`src/rtl/icache_assoc_pkg.sv`:
```
// Shared cache definitions: bus width defaults, FSM encoding, clog2 and tree-PLRU helpers.
// Pure declarations, no latency or backpressure of its own; reused by the data cache.
package icache_assoc_pkg;

  localparam int ICACHE_AW = 16;
  localparam int ICACHE_RW = 16;
  localparam int ICACHE_IW = 32;
  localparam int PLRU_W    = 3;

  typedef enum logic [1:0] {S_IDLE, S_LOOKUP, S_FILL, S_RESP} state_t;

  function automatic int clog2(input int v);
    int r;
    r = 0;
    while ((1 << r) < v) r = r + 1;
    return r;
  endfunction

  // Root bit picks the victim's low way bit; bit1 arbitrates ways 0/2, bit2 ways 1/3.
  function automatic logic [PLRU_W-1:0] plru_touch(input logic [PLRU_W-1:0] s, input logic [1:0] w);
    logic [PLRU_W-1:0] n;
    n    = s;
    n[0] = ~w[0];
    if (w[0]) n[2] = ~w[1];
    else      n[1] = ~w[1];
    return n;
  endfunction

  function automatic logic [1:0] plru_victim(input logic [PLRU_W-1:0] s, input int ways);
    logic [1:0] v;
    v[0] = s[0];
    v[1] = s[0] ? s[2] : s[1];
    if (ways == 1)      v = 2'd0;
    else if (ways == 2) v[1] = 1'b0;
    return v;
  endfunction

endpackage

```
`src/rtl/icache_way_ram.sv`:
```
// One cache way: tag+line storage with 1-cycle synchronous read and per-set valid bits.
// Valid bits live here so a flush clears the whole way in a single edge; never stalls.
module icache_way_ram #(
  parameter int TAGW = 10,
  parameter int DW   = 128,
  parameter int SETS = 16,
  parameter int IDXW = 4
) (
  input  logic            clk,
  input  logic            rst_n,
  input  logic            flush,
  input  logic            rd_en,
  input  logic [IDXW-1:0] rd_idx,
  output logic            rd_valid,
  output logic [TAGW-1:0] rd_tag,
  output logic [DW-1:0]   rd_data,
  input  logic            wr_en,
  input  logic [IDXW-1:0] wr_idx,
  input  logic [TAGW-1:0] wr_tag,
  input  logic [DW-1:0]   wr_data
);

  logic [TAGW+DW-1:0] mem [SETS];
  logic [SETS-1:0]    valid;

  always_ff @(posedge clk) begin
    if (wr_en) mem[wr_idx] <= {wr_tag, wr_data};
    if (rd_en) {rd_tag, rd_data} <= mem[rd_idx];
  end

  // Flush beats a simultaneous fill write so the line stays invalid.
  always_ff @(posedge clk or negedge rst_n) begin
    if (!rst_n) begin
      valid    <= '0;
      rd_valid <= 1'b0;
    end else begin
      if (flush)      valid <= '0;
      else if (wr_en) valid[wr_idx] <= 1'b1;
      if (rd_en) rd_valid <= valid[rd_idx];
    end
  end

endmodule

```
`src/rtl/icache_assoc.sv`:
```
// N-way set-associative icache with Wishbone line fill; hit ack 2 cycles after accept, miss after burst.
// One request outstanding: mem_ready only in IDLE and never while a flush is requested.
module icache_assoc
  import icache_assoc_pkg::*;
#(
  parameter int AW         = ICACHE_AW,
  parameter int RW         = ICACHE_RW,
  parameter int IW         = ICACHE_IW,
  parameter int WAYS       = 2,
  parameter int SETS       = 16,
  parameter int LINE_INSTR = 4
) (
  input  logic          i_clk,
  input  logic          i_rst_n,
  input  logic          mem_req,
  output logic          mem_ready,
  input  logic [AW-1:0] mem_addr,
  output logic          mem_ack,
  output logic [IW-1:0] mem_data,
  output logic          mem_err,
  input  logic          mem_cache_flush,
  output logic          wb_cyc,
  output logic          wb_stb,
  output logic [RW-1:0] wb_adr,
  output logic          wb_we,
  output logic [RW/8-1:0] wb_sel,
  input  logic [RW-1:0] wb_i_dat,
  input  logic          wb_ack,
  input  logic          wb_err
);

  localparam int IDXW  = clog2(SETS);
  localparam int OFFW  = clog2(LINE_INSTR);
  localparam int RATIO = IW / RW;
  localparam int BEATS = LINE_INSTR * RATIO;
  localparam int BW    = clog2(BEATS);
  localparam int TAGW  = AW - IDXW - OFFW;
  localparam int LW    = LINE_INSTR * IW;

  state_t            state, state_nxt;
  logic              armed, accept, hit, hit_ok, last_beat, flush_seen, fill_wr;
  logic [AW-1:0]     addr_q;
  logic [TAGW-1:0]   tag_q;
  logic [IDXW-1:0]   idx_q;
  logic [OFFW-1:0]   off_q;
  logic [BW-1:0]     beat;
  logic [1:0]        hit_way, victim, victim_q;
  logic [LW-1:0]     line_buf, line_nxt, hit_line;
  logic [RW-1:0]     line_base;
  logic [PLRU_W-1:0] plru [SETS];
  logic              rd_valid [WAYS];
  logic [TAGW-1:0]   rd_tag   [WAYS];
  logic [LW-1:0]     rd_data  [WAYS];

  assign tag_q     = addr_q[AW-1 -: TAGW];
  assign idx_q     = addr_q[OFFW +: IDXW];
  assign off_q     = addr_q[OFFW-1:0];
  assign mem_ready = armed && (state == S_IDLE) && !mem_cache_flush;
  assign accept    = mem_req && mem_ready;
  assign last_beat = (beat == BW'(BEATS - 1));
  assign wb_cyc    = (state == S_FILL);
  assign wb_stb    = wb_cyc;
  assign wb_we     = 1'b0;
  assign wb_sel    = '1;
  assign line_base = RW'({tag_q, idx_q, {OFFW{1'b0}}}) * RW'(RATIO);
  assign wb_adr    = wb_cyc ? line_base + RW'(beat) : '0;
  assign fill_wr   = wb_cyc && wb_ack && !wb_err && last_beat && !flush_seen && !mem_cache_flush;

  for (genvar g = 0; g < WAYS; g++) begin : g_way
    icache_way_ram #(.TAGW(TAGW), .DW(LW), .SETS(SETS), .IDXW(IDXW)) u_ram (
      .clk(i_clk), .rst_n(i_rst_n), .flush(mem_cache_flush),
      .rd_en(accept), .rd_idx(mem_addr[OFFW +: IDXW]),
      .rd_valid(rd_valid[g]), .rd_tag(rd_tag[g]), .rd_data(rd_data[g]),
      .wr_en(fill_wr && (victim_q == 2'(g))), .wr_idx(idx_q), .wr_tag(tag_q), .wr_data(line_nxt)
    );
  end

  always_comb begin
    hit      = 1'b0;
    hit_way  = 2'd0;
    hit_line = '0;
    for (int w = 0; w < WAYS; w++) begin
      if (rd_valid[w] && (rd_tag[w] == tag_q)) begin
        hit      = 1'b1;
        hit_way  = w[1:0];
        hit_line = rd_data[w];
      end
    end
    hit_ok = hit && !mem_cache_flush;
    // Lowest-numbered invalid way takes priority over the PLRU choice.
    victim = plru_victim(plru[idx_q], WAYS);
    for (int w = WAYS - 1; w >= 0; w--) begin
      if (!rd_valid[w]) victim = w[1:0];
    end
  end

  always_comb begin
    line_nxt = line_buf;
    line_nxt[int'(beat)*RW +: RW] = wb_i_dat;
  end

  always_comb begin
    state_nxt = state;
    case (state)
      S_IDLE:   if (accept) state_nxt = S_LOOKUP;
      S_LOOKUP: state_nxt = hit_ok ? S_IDLE : S_FILL;
      S_FILL:   if (wb_err || (wb_ack && last_beat)) state_nxt = S_RESP;
      S_RESP:   state_nxt = S_IDLE;
      default:  state_nxt = S_IDLE;
    endcase
  end

  always_ff @(posedge i_clk or negedge i_rst_n) begin
    if (!i_rst_n) state <= S_IDLE;
    else          state <= state_nxt;
  end

  always_ff @(posedge i_clk or negedge i_rst_n) begin
    if (!i_rst_n) begin
      armed      <= 1'b0;
      addr_q     <= '0;
      beat       <= '0;
      line_buf   <= '0;
      victim_q   <= 2'd0;
      flush_seen <= 1'b0;
      mem_ack    <= 1'b0;
      mem_err    <= 1'b0;
      mem_data   <= '0;
      for (int s = 0; s < SETS; s++) plru[s] <= '0;
    end else begin
      armed   <= 1'b1;
      mem_ack <= 1'b0;
      mem_err <= 1'b0;
      if (accept) addr_q <= mem_addr;
      case (state)
        S_LOOKUP: begin
          if (hit_ok) begin
            mem_ack     <= 1'b1;
            mem_data    <= hit_line[int'(off_q)*IW +: IW];
            plru[idx_q] <= plru_touch(plru[idx_q], hit_way);
          end else begin
            victim_q   <= victim;
            beat       <= '0;
            flush_seen <= 1'b0;
          end
        end
        S_FILL: begin
          if (mem_cache_flush) flush_seen <= 1'b1;
          if (wb_err) begin
            mem_ack <= 1'b1;
            mem_err <= 1'b1;
          end else if (wb_ack) begin
            line_buf <= line_nxt;
            beat     <= beat + BW'(1);
            // Requested instruction is forwarded from the fill path, not re-read.
            if (last_beat) begin
              mem_ack  <= 1'b1;
              mem_data <= line_nxt[int'(off_q)*IW +: IW];
              if (fill_wr) plru[idx_q] <= plru_touch(plru[idx_q], victim_q);
            end
          end
        end
        default: ;
      endcase
    end
  end

endmodule
```
`config.mk`:
```
export PLATFORM = ihp-sg13g2
export DESIGN_NAME = icache_assoc
export DESIGN_NICKNAME = d
export VERILOG_FILES = /design/src/rtl/icache_assoc_pkg.sv /design/src/rtl/icache_way_ram.sv /design/src/rtl/icache_assoc.sv
export SDC_FILE = /design/constraint.sdc
export NUM_CORES = 2
export LEC_CHECK = 0
export BUFFER_PORTS_ARGS = -buffer_cell sg13g2_buf_2
export CORE_ASPECT_RATIO = 1.5
export CORE_UTILIZATION = 45
export DETAILED_ROUTE_END_ITERATION = 8
export PLACE_DENSITY_LB_ADDON = 0.15
export SETUP_SLACK_MARGIN = 0.2
export SLEW_MARGIN = 10
export SYNTH_ARGS = -nofsm -noshare
export SYNTH_HDL_FRONTEND = slang
export SYNTH_MEMORY_MAX_BITS = 65536
export SYNTH_SLANG_ARGS = --single-unit
```
`constraint.sdc`:
```
create_clock -name i_clk -period 4.9 [get_ports i_clk]
set_input_delay 0.735 -clock i_clk [delete_from_list [all_inputs] [get_ports i_clk]]
set_output_delay 0.735 -clock i_clk [all_outputs]
set_load 0.01 [all_outputs]
```
# After elaboration in Yosys (flattened, before gate mapping)
# Memories as Yosys holds them, arrays and structs flattened. A register that Yosys moved wholly into a read port is not among the register bits.
# Cells that the tools add are included.
word_totals:
  memories: 2
  ramBits: 4416
  ff_bits: 269
  elab_cells: 178
  output_inout_bits: 56
classes:
  eq_ne: 16
  n_reduce_logical: 32
  magnitude_cmp: 5
  muxes: 77
  n_bitwise: 9
  shifts: 4
  add_sub_neg: 3
mem_list:
  columns: ["name", "depth", "width", "read_ports", "rd_clocked_by_memory_dff", "write_ports", "line", "source"]
  rows:
  - ["g_way[0].u_ram.mem", 16, 138, 1, 1, 1, "icache_way_ram.sv:23", "logic [TAGW+DW-1:0] mem [SETS];"]
  - ["g_way[1].u_ram.mem", 16, 138, 1, 1, 1, "icache_way_ram.sv:23", null]
op_table:
  columns: ["op", "n"]
  rows:
  - ["$mux 128", 2]
  - ["$shiftx 128x8->32", 2]
  - ["$mux 48", 5]
  - ["$bwmux 128", 1]
  - ["$mux 32", 4]
  - ["$shift 16x33->128 const A", 1]
  - ["$shiftx 16x33->128", 1]
  - ["$bwmux 48", 2]
  - ["$pmux 48 s2", 1]
  - ["$mux 16", 5]
  - ["$pmux 32 s2", 1]
  - ["$mux 1", 37]
  - ["$neg 7->33", 1]
  - ["$or 16x16->16", 2]
  - ["$eq 10x10->1", 2]
  - ["$mux 3", 6]
  - ["$add 16x3->16", 1]
  - ["$logic_and 1x1->1", 16]
  - ["$bmux 3 s4", 1]
  - ["$demux 3 s4", 1]
  - ["$lt 4x5->1 const B", 2]
  - ["$ne 2x2->1 const B", 5]
  - ["$bmux 1 s4", 2]
  - ["$mux 2", 4]
  - ["24 further kinds", 41]

# Depth between registers and ports, before layout
logic_depth:
  word_depth: 17
  depth_mapped: 14
  mapped_depth_nobuf: 7

# Cells and area by module
# From an unflattened synthesis, not the netlist that was laid out.
unflattened:
  hier_cells: 16369
  area_unflattened_um2: 427042.5
by_module_without_submodules:
  columns: ["mod", "instances", "area_each_um2", "cells_per_inst"]
  rows:
  - ["icache_way_ram (g_way[1].u_ram)", 1, 201790.5, 7833]
  - ["icache_way_ram (g_way[0].u_ram)", 1, 200628.8, 7388]
  - ["icache_assoc", 1, 24623.2, 1148]

# Worst setup path after synthesis
# OpenSTA, ideal clock, no wires.
synth_path:
  path_type: "input-to-reg"
  start: "input port mem_cache_flush"
  end: "memory g_way[0].u_ram.mem[13][135] in the netlist's numbering"
  setup_ns: 0.122
  path_stages: 12
  t_arrival_ns: 1.919
  setup_slack_ns: 2.858
  cell_sequence: "buf_2 > or2_1 > nor4_2 > buf_8 > nand2b_2 > buf_8 > buf_16 > nor3_2 > buf_8 > buf_8 > buf_16 > mux2_1"
synth_between:
  elab_chain_cells: 5
synth_rtl:
  columns: ["item", "line", "source"]
  rows:
  - ["start: declaration", "icache_assoc.sv:21", "input logic mem_cache_flush,"]
  - ["$logic_not 1->1", "icache_assoc.sv:67", "assign fill_wr = wb_cyc && wb_ack && !wb_err && last_beat && !flush_seen && !mem_cache_flush;"]
  - ["$logic_and 1x1->1", "icache_assoc.sv:67", null]
  - ["$logic_and 1x1->1", "icache_assoc.sv:74", ".wr_en(fill_wr && (victim_q == 2'(g))), .wr_idx(idx_q), .wr_tag(tag_q), .wr_data(line_nxt)"]
  - ["$mux 1", "icache_way_ram.sv:27", "if (wr_en) mem[wr_idx] <= {wr_tag, wr_data};"]
  - ["$mux 1 (not written as such)", "icache_way_ram.sv:27", null]
  - ["end: declaration", "icache_way_ram.sv:23", null]
# Every way passes these cells.

# Final worst setup path
layout_path:
  start: "input port wb_err"
  end: "memory g_way[0].u_ram.mem[11][13] in the netlist's numbering"
layout_between:
  elab_chain_cells: 8
layout_rtl:
  columns: ["item", "line", "source"]
  rows:
  - ["start: declaration", "icache_assoc.sv:29", "input logic wb_err"]
  - ["$logic_not 1->1", "icache_assoc.sv:67", null]
  - ["$logic_and 1x1->1 (4 in series)", "icache_assoc.sv:67", null]
  - ["$logic_and 1x1->1", "icache_assoc.sv:74", null]
  - ["$mux 1", "icache_way_ram.sv:27", null]
  - ["$mux 1 (not written as such)", "icache_way_ram.sv:27", null]
# Every way passes these cells.

==> key figures <==
Placed design
  – Post-detailed-placement half-perimeter wirelength: ~740000 µm
  – Final weighted congestion of routability-driven global placement: between 0.4 and 0.5
  – Worst slack at placement: 816.8 ps
  – Placed cell area: between 400000 and 500000 µm²
  – Port Buffer Count: 90

Global routing
  – First-pass GRT wire length: approximately 1400000 µm
  – Number of global-route vias before repair: between 150k and 200k
  – Total GRT Usage: a little under an eighth
  – Largest net degree at the start of global routing: 17
  – Number of antenna violations at the first check in global routing: between 50 and 60
  – Total global routing overflow: 0

Finish
  – Fin area: approximately 480000 µm²
  – Net total in the final layout: between 20000 and 30000
  – Number of fill cells in the layout: about 49000
  – Synth-to-Final Area Change: 15.24%
  – Share of final-layout standard cells stronger than drive strength 1: approximately 5.4%

Drt
  – Number of vias per cell: ~6.3
  – Highest signal layer in the routed design: Metal5
  – Number of search-and-repair iterations in the first detailed-routing pass: 5
  – Routed length on Metal2: around 520000 µm
  – Drt wl/cell: approximately 38 µm
  – Drt first-iter violations: around 9100
  – Metal3 Routed Length: 407300 µm
  – Via Count: between 150k and 200k
  – Wirelength, routed: about 960000 µm
  – Metal4 wirelength from detailed routing: 29490 µm
  – Remaining antenna violation count: 0
  – Total DRC errors in the routed layout: 0

Critical path
  – Arrival time at the worst endpoint: 4230 ps
  – Critical Path Sink Type: flip-flop
  – Max Fanout on Critical Path: 8
  – Startpoint type of the worst setup path: input port
  – Setup Crit Path Kind: in -> reg
  – Required time of the critical path: between 5000 and 6000 ps
  – Register-to-Register Setup Slack: 1390 ps

Pwr
  – Maximum VDD drop: between 10 and 15 mV
  – Leakage: between 30000 and 40000 nW
  – Pwr per Cell Area: around 220 nW/µm²

Synth
  – Fraction of post-synthesis cell area in the top cell type by area: 57.37%
  – Biggest area contributors in the synthesized netlist: sg13g2_dfrbpq_1 57%, sg13g2_mux4_1 13%, sg13g2_a21oi_1 4.9%
  – Post-synthesis cell type count: 40
  – Sequential fraction of the synthesis area: approximately 57%
  – Predominant post-synthesis flop cell: sg13g2_dfrbpq_1
  – Most frequently used cell type in the post-synthesis netlist: sg13g2_dfrbpq_1
  – Mean area per synthesized cell: around 23 µm²
  – Synth area leader: sg13g2_dfrbpq_1
  – Most numerous cell types in the synthesized netlist: 4928 x sg13g2_dfrbpq_1, 2263 x sg13g2_a21oi_1, 2246 x sg13g2_nor2_1
  – Netlist area before placement: between 400000 and 500000 µm²
  – Yosys synthesis warning count: 1
  – Number of register bits inferred by synthesis: slightly below 5000
  – Post-synthesis cell count: 18700

Clock tree
  – Sinks on the clock net: just under 5000
  – Number of buffers on the longest clock path: 5
  – Root Buffer: sg13g2_buf_16
  – Clock buffers created by TritonCTS: ~800
  – Resize count post-CTS: 0
  – Worst-Skew Late Latency: around 620 ps
  – Number of H-tree levels: 7
  – Clock edge transition at the registers on the reported setup and hold paths: 20 ps
  – TritonCTS clock tree: built

Run status
  – Violated checks: max-fanout violations
  – Result of the run: complete, but fails checks

STA
  – Hold violation total from the final report: 0
  – Max Clk Rate: around 270 MHz
  – Total count of max-transition violations in the final report: 0
  – Share of the clock period used by the worst path: ~76%
  – Setup repair after global routing missed its margin: false
  – Setup total negative slack: 0 ps
  – Max-fanout violation count: 7
  – Setup-violating endpoint count in the final report: 0
  – Transition time at the pin with the least slew margin: 1150 ps
  – Worst clock skew: between 20 and 30 ps
  – Max-Slew Margin vs Limit: between 50% and 60%
  – Post-route setup slack: roughly 1200 ps
  – Final critical delay including setup and external delays: approximately 3700 ps

Die
  – Site Rows: ~310
  – Width of the chip: roughly 820 µm
  – DIE AREA: slightly above 1000000 µm²
  – Vert. Die Dim: ~1200 µm
  – I/O pin total: 94
  – Core Box Area: just over 900000 µm²
  – Initial cell density of the core: 45.21%
  – Inserted tap cell count: 0

Run
  – Count of max-cap constraint violations: 0

Hold path
  – Min-Delay Path Class: reg -> reg
==> per-stage QoR <==
stage          total power, mW  util [%]  hold slack [ps]  cells
2_1_floorplan            66.43         -            261.9  23400
3_3_place_gp             71.70     48.00            269.6  24350
3_5_place_dp             71.71     48.00            275.1  24350
4_1_cts                  109.1     52.08            1.608  25190
5_1_grt                  112.0     52.09            19.94  25200
6_report                 109.0     52.10            277.6  25210
==> sequential cells by signal, summed over array words and instances (netlist names), 2 cells and up <==
name and cells:
g_way.u_ram.mem 4416, g_way.u_ram.rd_data 256, line_buf 128, g_way.u_ram.valid 32
mem_data 32, g_way.u_ram.rd_tag 20, addr_q 16, plru 16
beat 3, g_way.u_ram.rd_valid 2, state 2
==> worst max-delay path, cell delays in order <==
cell and delay, ps:
sg13g2_dlygate4sd3_1 360, sg13g2_buf_2 90, sg13g2_nand2b_1 360, sg13g2_nor4_2 290, sg13g2_nand2b_2 100, sg13g2_buf_1 190, sg13g2_buf_1 220, sg13g2_nor3_2 780
sg13g2_buf_8 280, sg13g2_buf_1 200, sg13g2_buf_1 240, sg13g2_buf_1 230, sg13g2_nor2_1 70, sg13g2_a21oi_1 70
==> kinds of logic (layout without fill, tap and decap cells) <==
| group | count (synthesis) | in the layout | share of synthesized area [%] |
|---|---|---|---|
| AO/OA/AOI/OAI | 4514 | 4514 | 9.878 |
| XOR/XNOR | 22 | 22 | 0.07589 |
| buffers and inverters | 2219 | 4022 | 7.790 |
| flip-flops | 4928 | 4928 | 57.37 |
| multiplexers | 2164 | 2164 | 16.10 |
| other | 2 | 4712 | 0.003450 |
| AND/OR/NAND/NOR | 4852 | 4852 | 8.778 |
==> worst paths after layout <==
check / startpoint / endpoint / depth (start not counted)
min reg2reg: g_way[1].u_ram.mem[1][97] / g_way[1].u_ram.mem[1][97] / 2
min in group asynchronous: i_rst_n / g_way[0].u_ram.valid[10] / 1
max reg2reg: beat[2] / g_way[0].u_ram.mem[11][13] / 12
min: g_way[1].u_ram.mem[1][97] / g_way[1].u_ram.mem[1][97] / 2
max in group asynchronous: i_rst_n / line_buf[37] / 6
max: wb_err / g_way[0].u_ram.mem[11][13] / 14
==> layout make-up <==
class	instances	area [µm²]	share of cell area (%)
flip-flops and latches	4928	241400	49.79
tie cells	4696	34080	7.029
inverters	55	301.2	0.06211
diodes	16	87.09	0.01796
repair buffers	3130	24490	5.050
clock buffers	837	37970	7.830
multi-input cells	11550	146600	30.23
==> what timing repair did <==
action,in CTS,in global routing
hold buffers,1,10
setup endpoints to repair,0,0
setup buffers,0,0
endpoints found under the hold margin,1,10
==> layout by cell type, fill, tap and decap left out, types with 57 or more instances in the layout <==
cell,count
sg13g2_a21oi_1,2263
sg13g2_a22oi_1,57
sg13g2_and2_1,147
sg13g2_buf_1,2689
sg13g2_buf_16,839
sg13g2_buf_2,341
sg13g2_dfrbpq_1,4928
sg13g2_mux2_1,737
sg13g2_mux4_1,1427
sg13g2_nand2_1,2098
sg13g2_nand3b_1,73
sg13g2_nand4_1,61
sg13g2_nor2_1,2246
sg13g2_o21ai_1,2097
sg13g2_tiehi,4695
==> metal layers <==
| metal | GRT usage, % | up-vias |
|---|---|---|
| Metal3 | 18.64 | 2975 |
| Metal5 | 0.02971 | - |
| Metal1 | - | 79610 |
| Metal4 | 0.3724 | 73 |
| Metal2 | 29.75 | 76210 |
==> report_power, final <==
group	switching (mW)	total (mW)	internal (mW)
Sequential	0.868	57.5	56.6
Clock	12.8	37.7	24.9
Combinational	9.62	13.8	4.17
Total	23.3	109	85.6
Power figures use the tool's default switching activity.
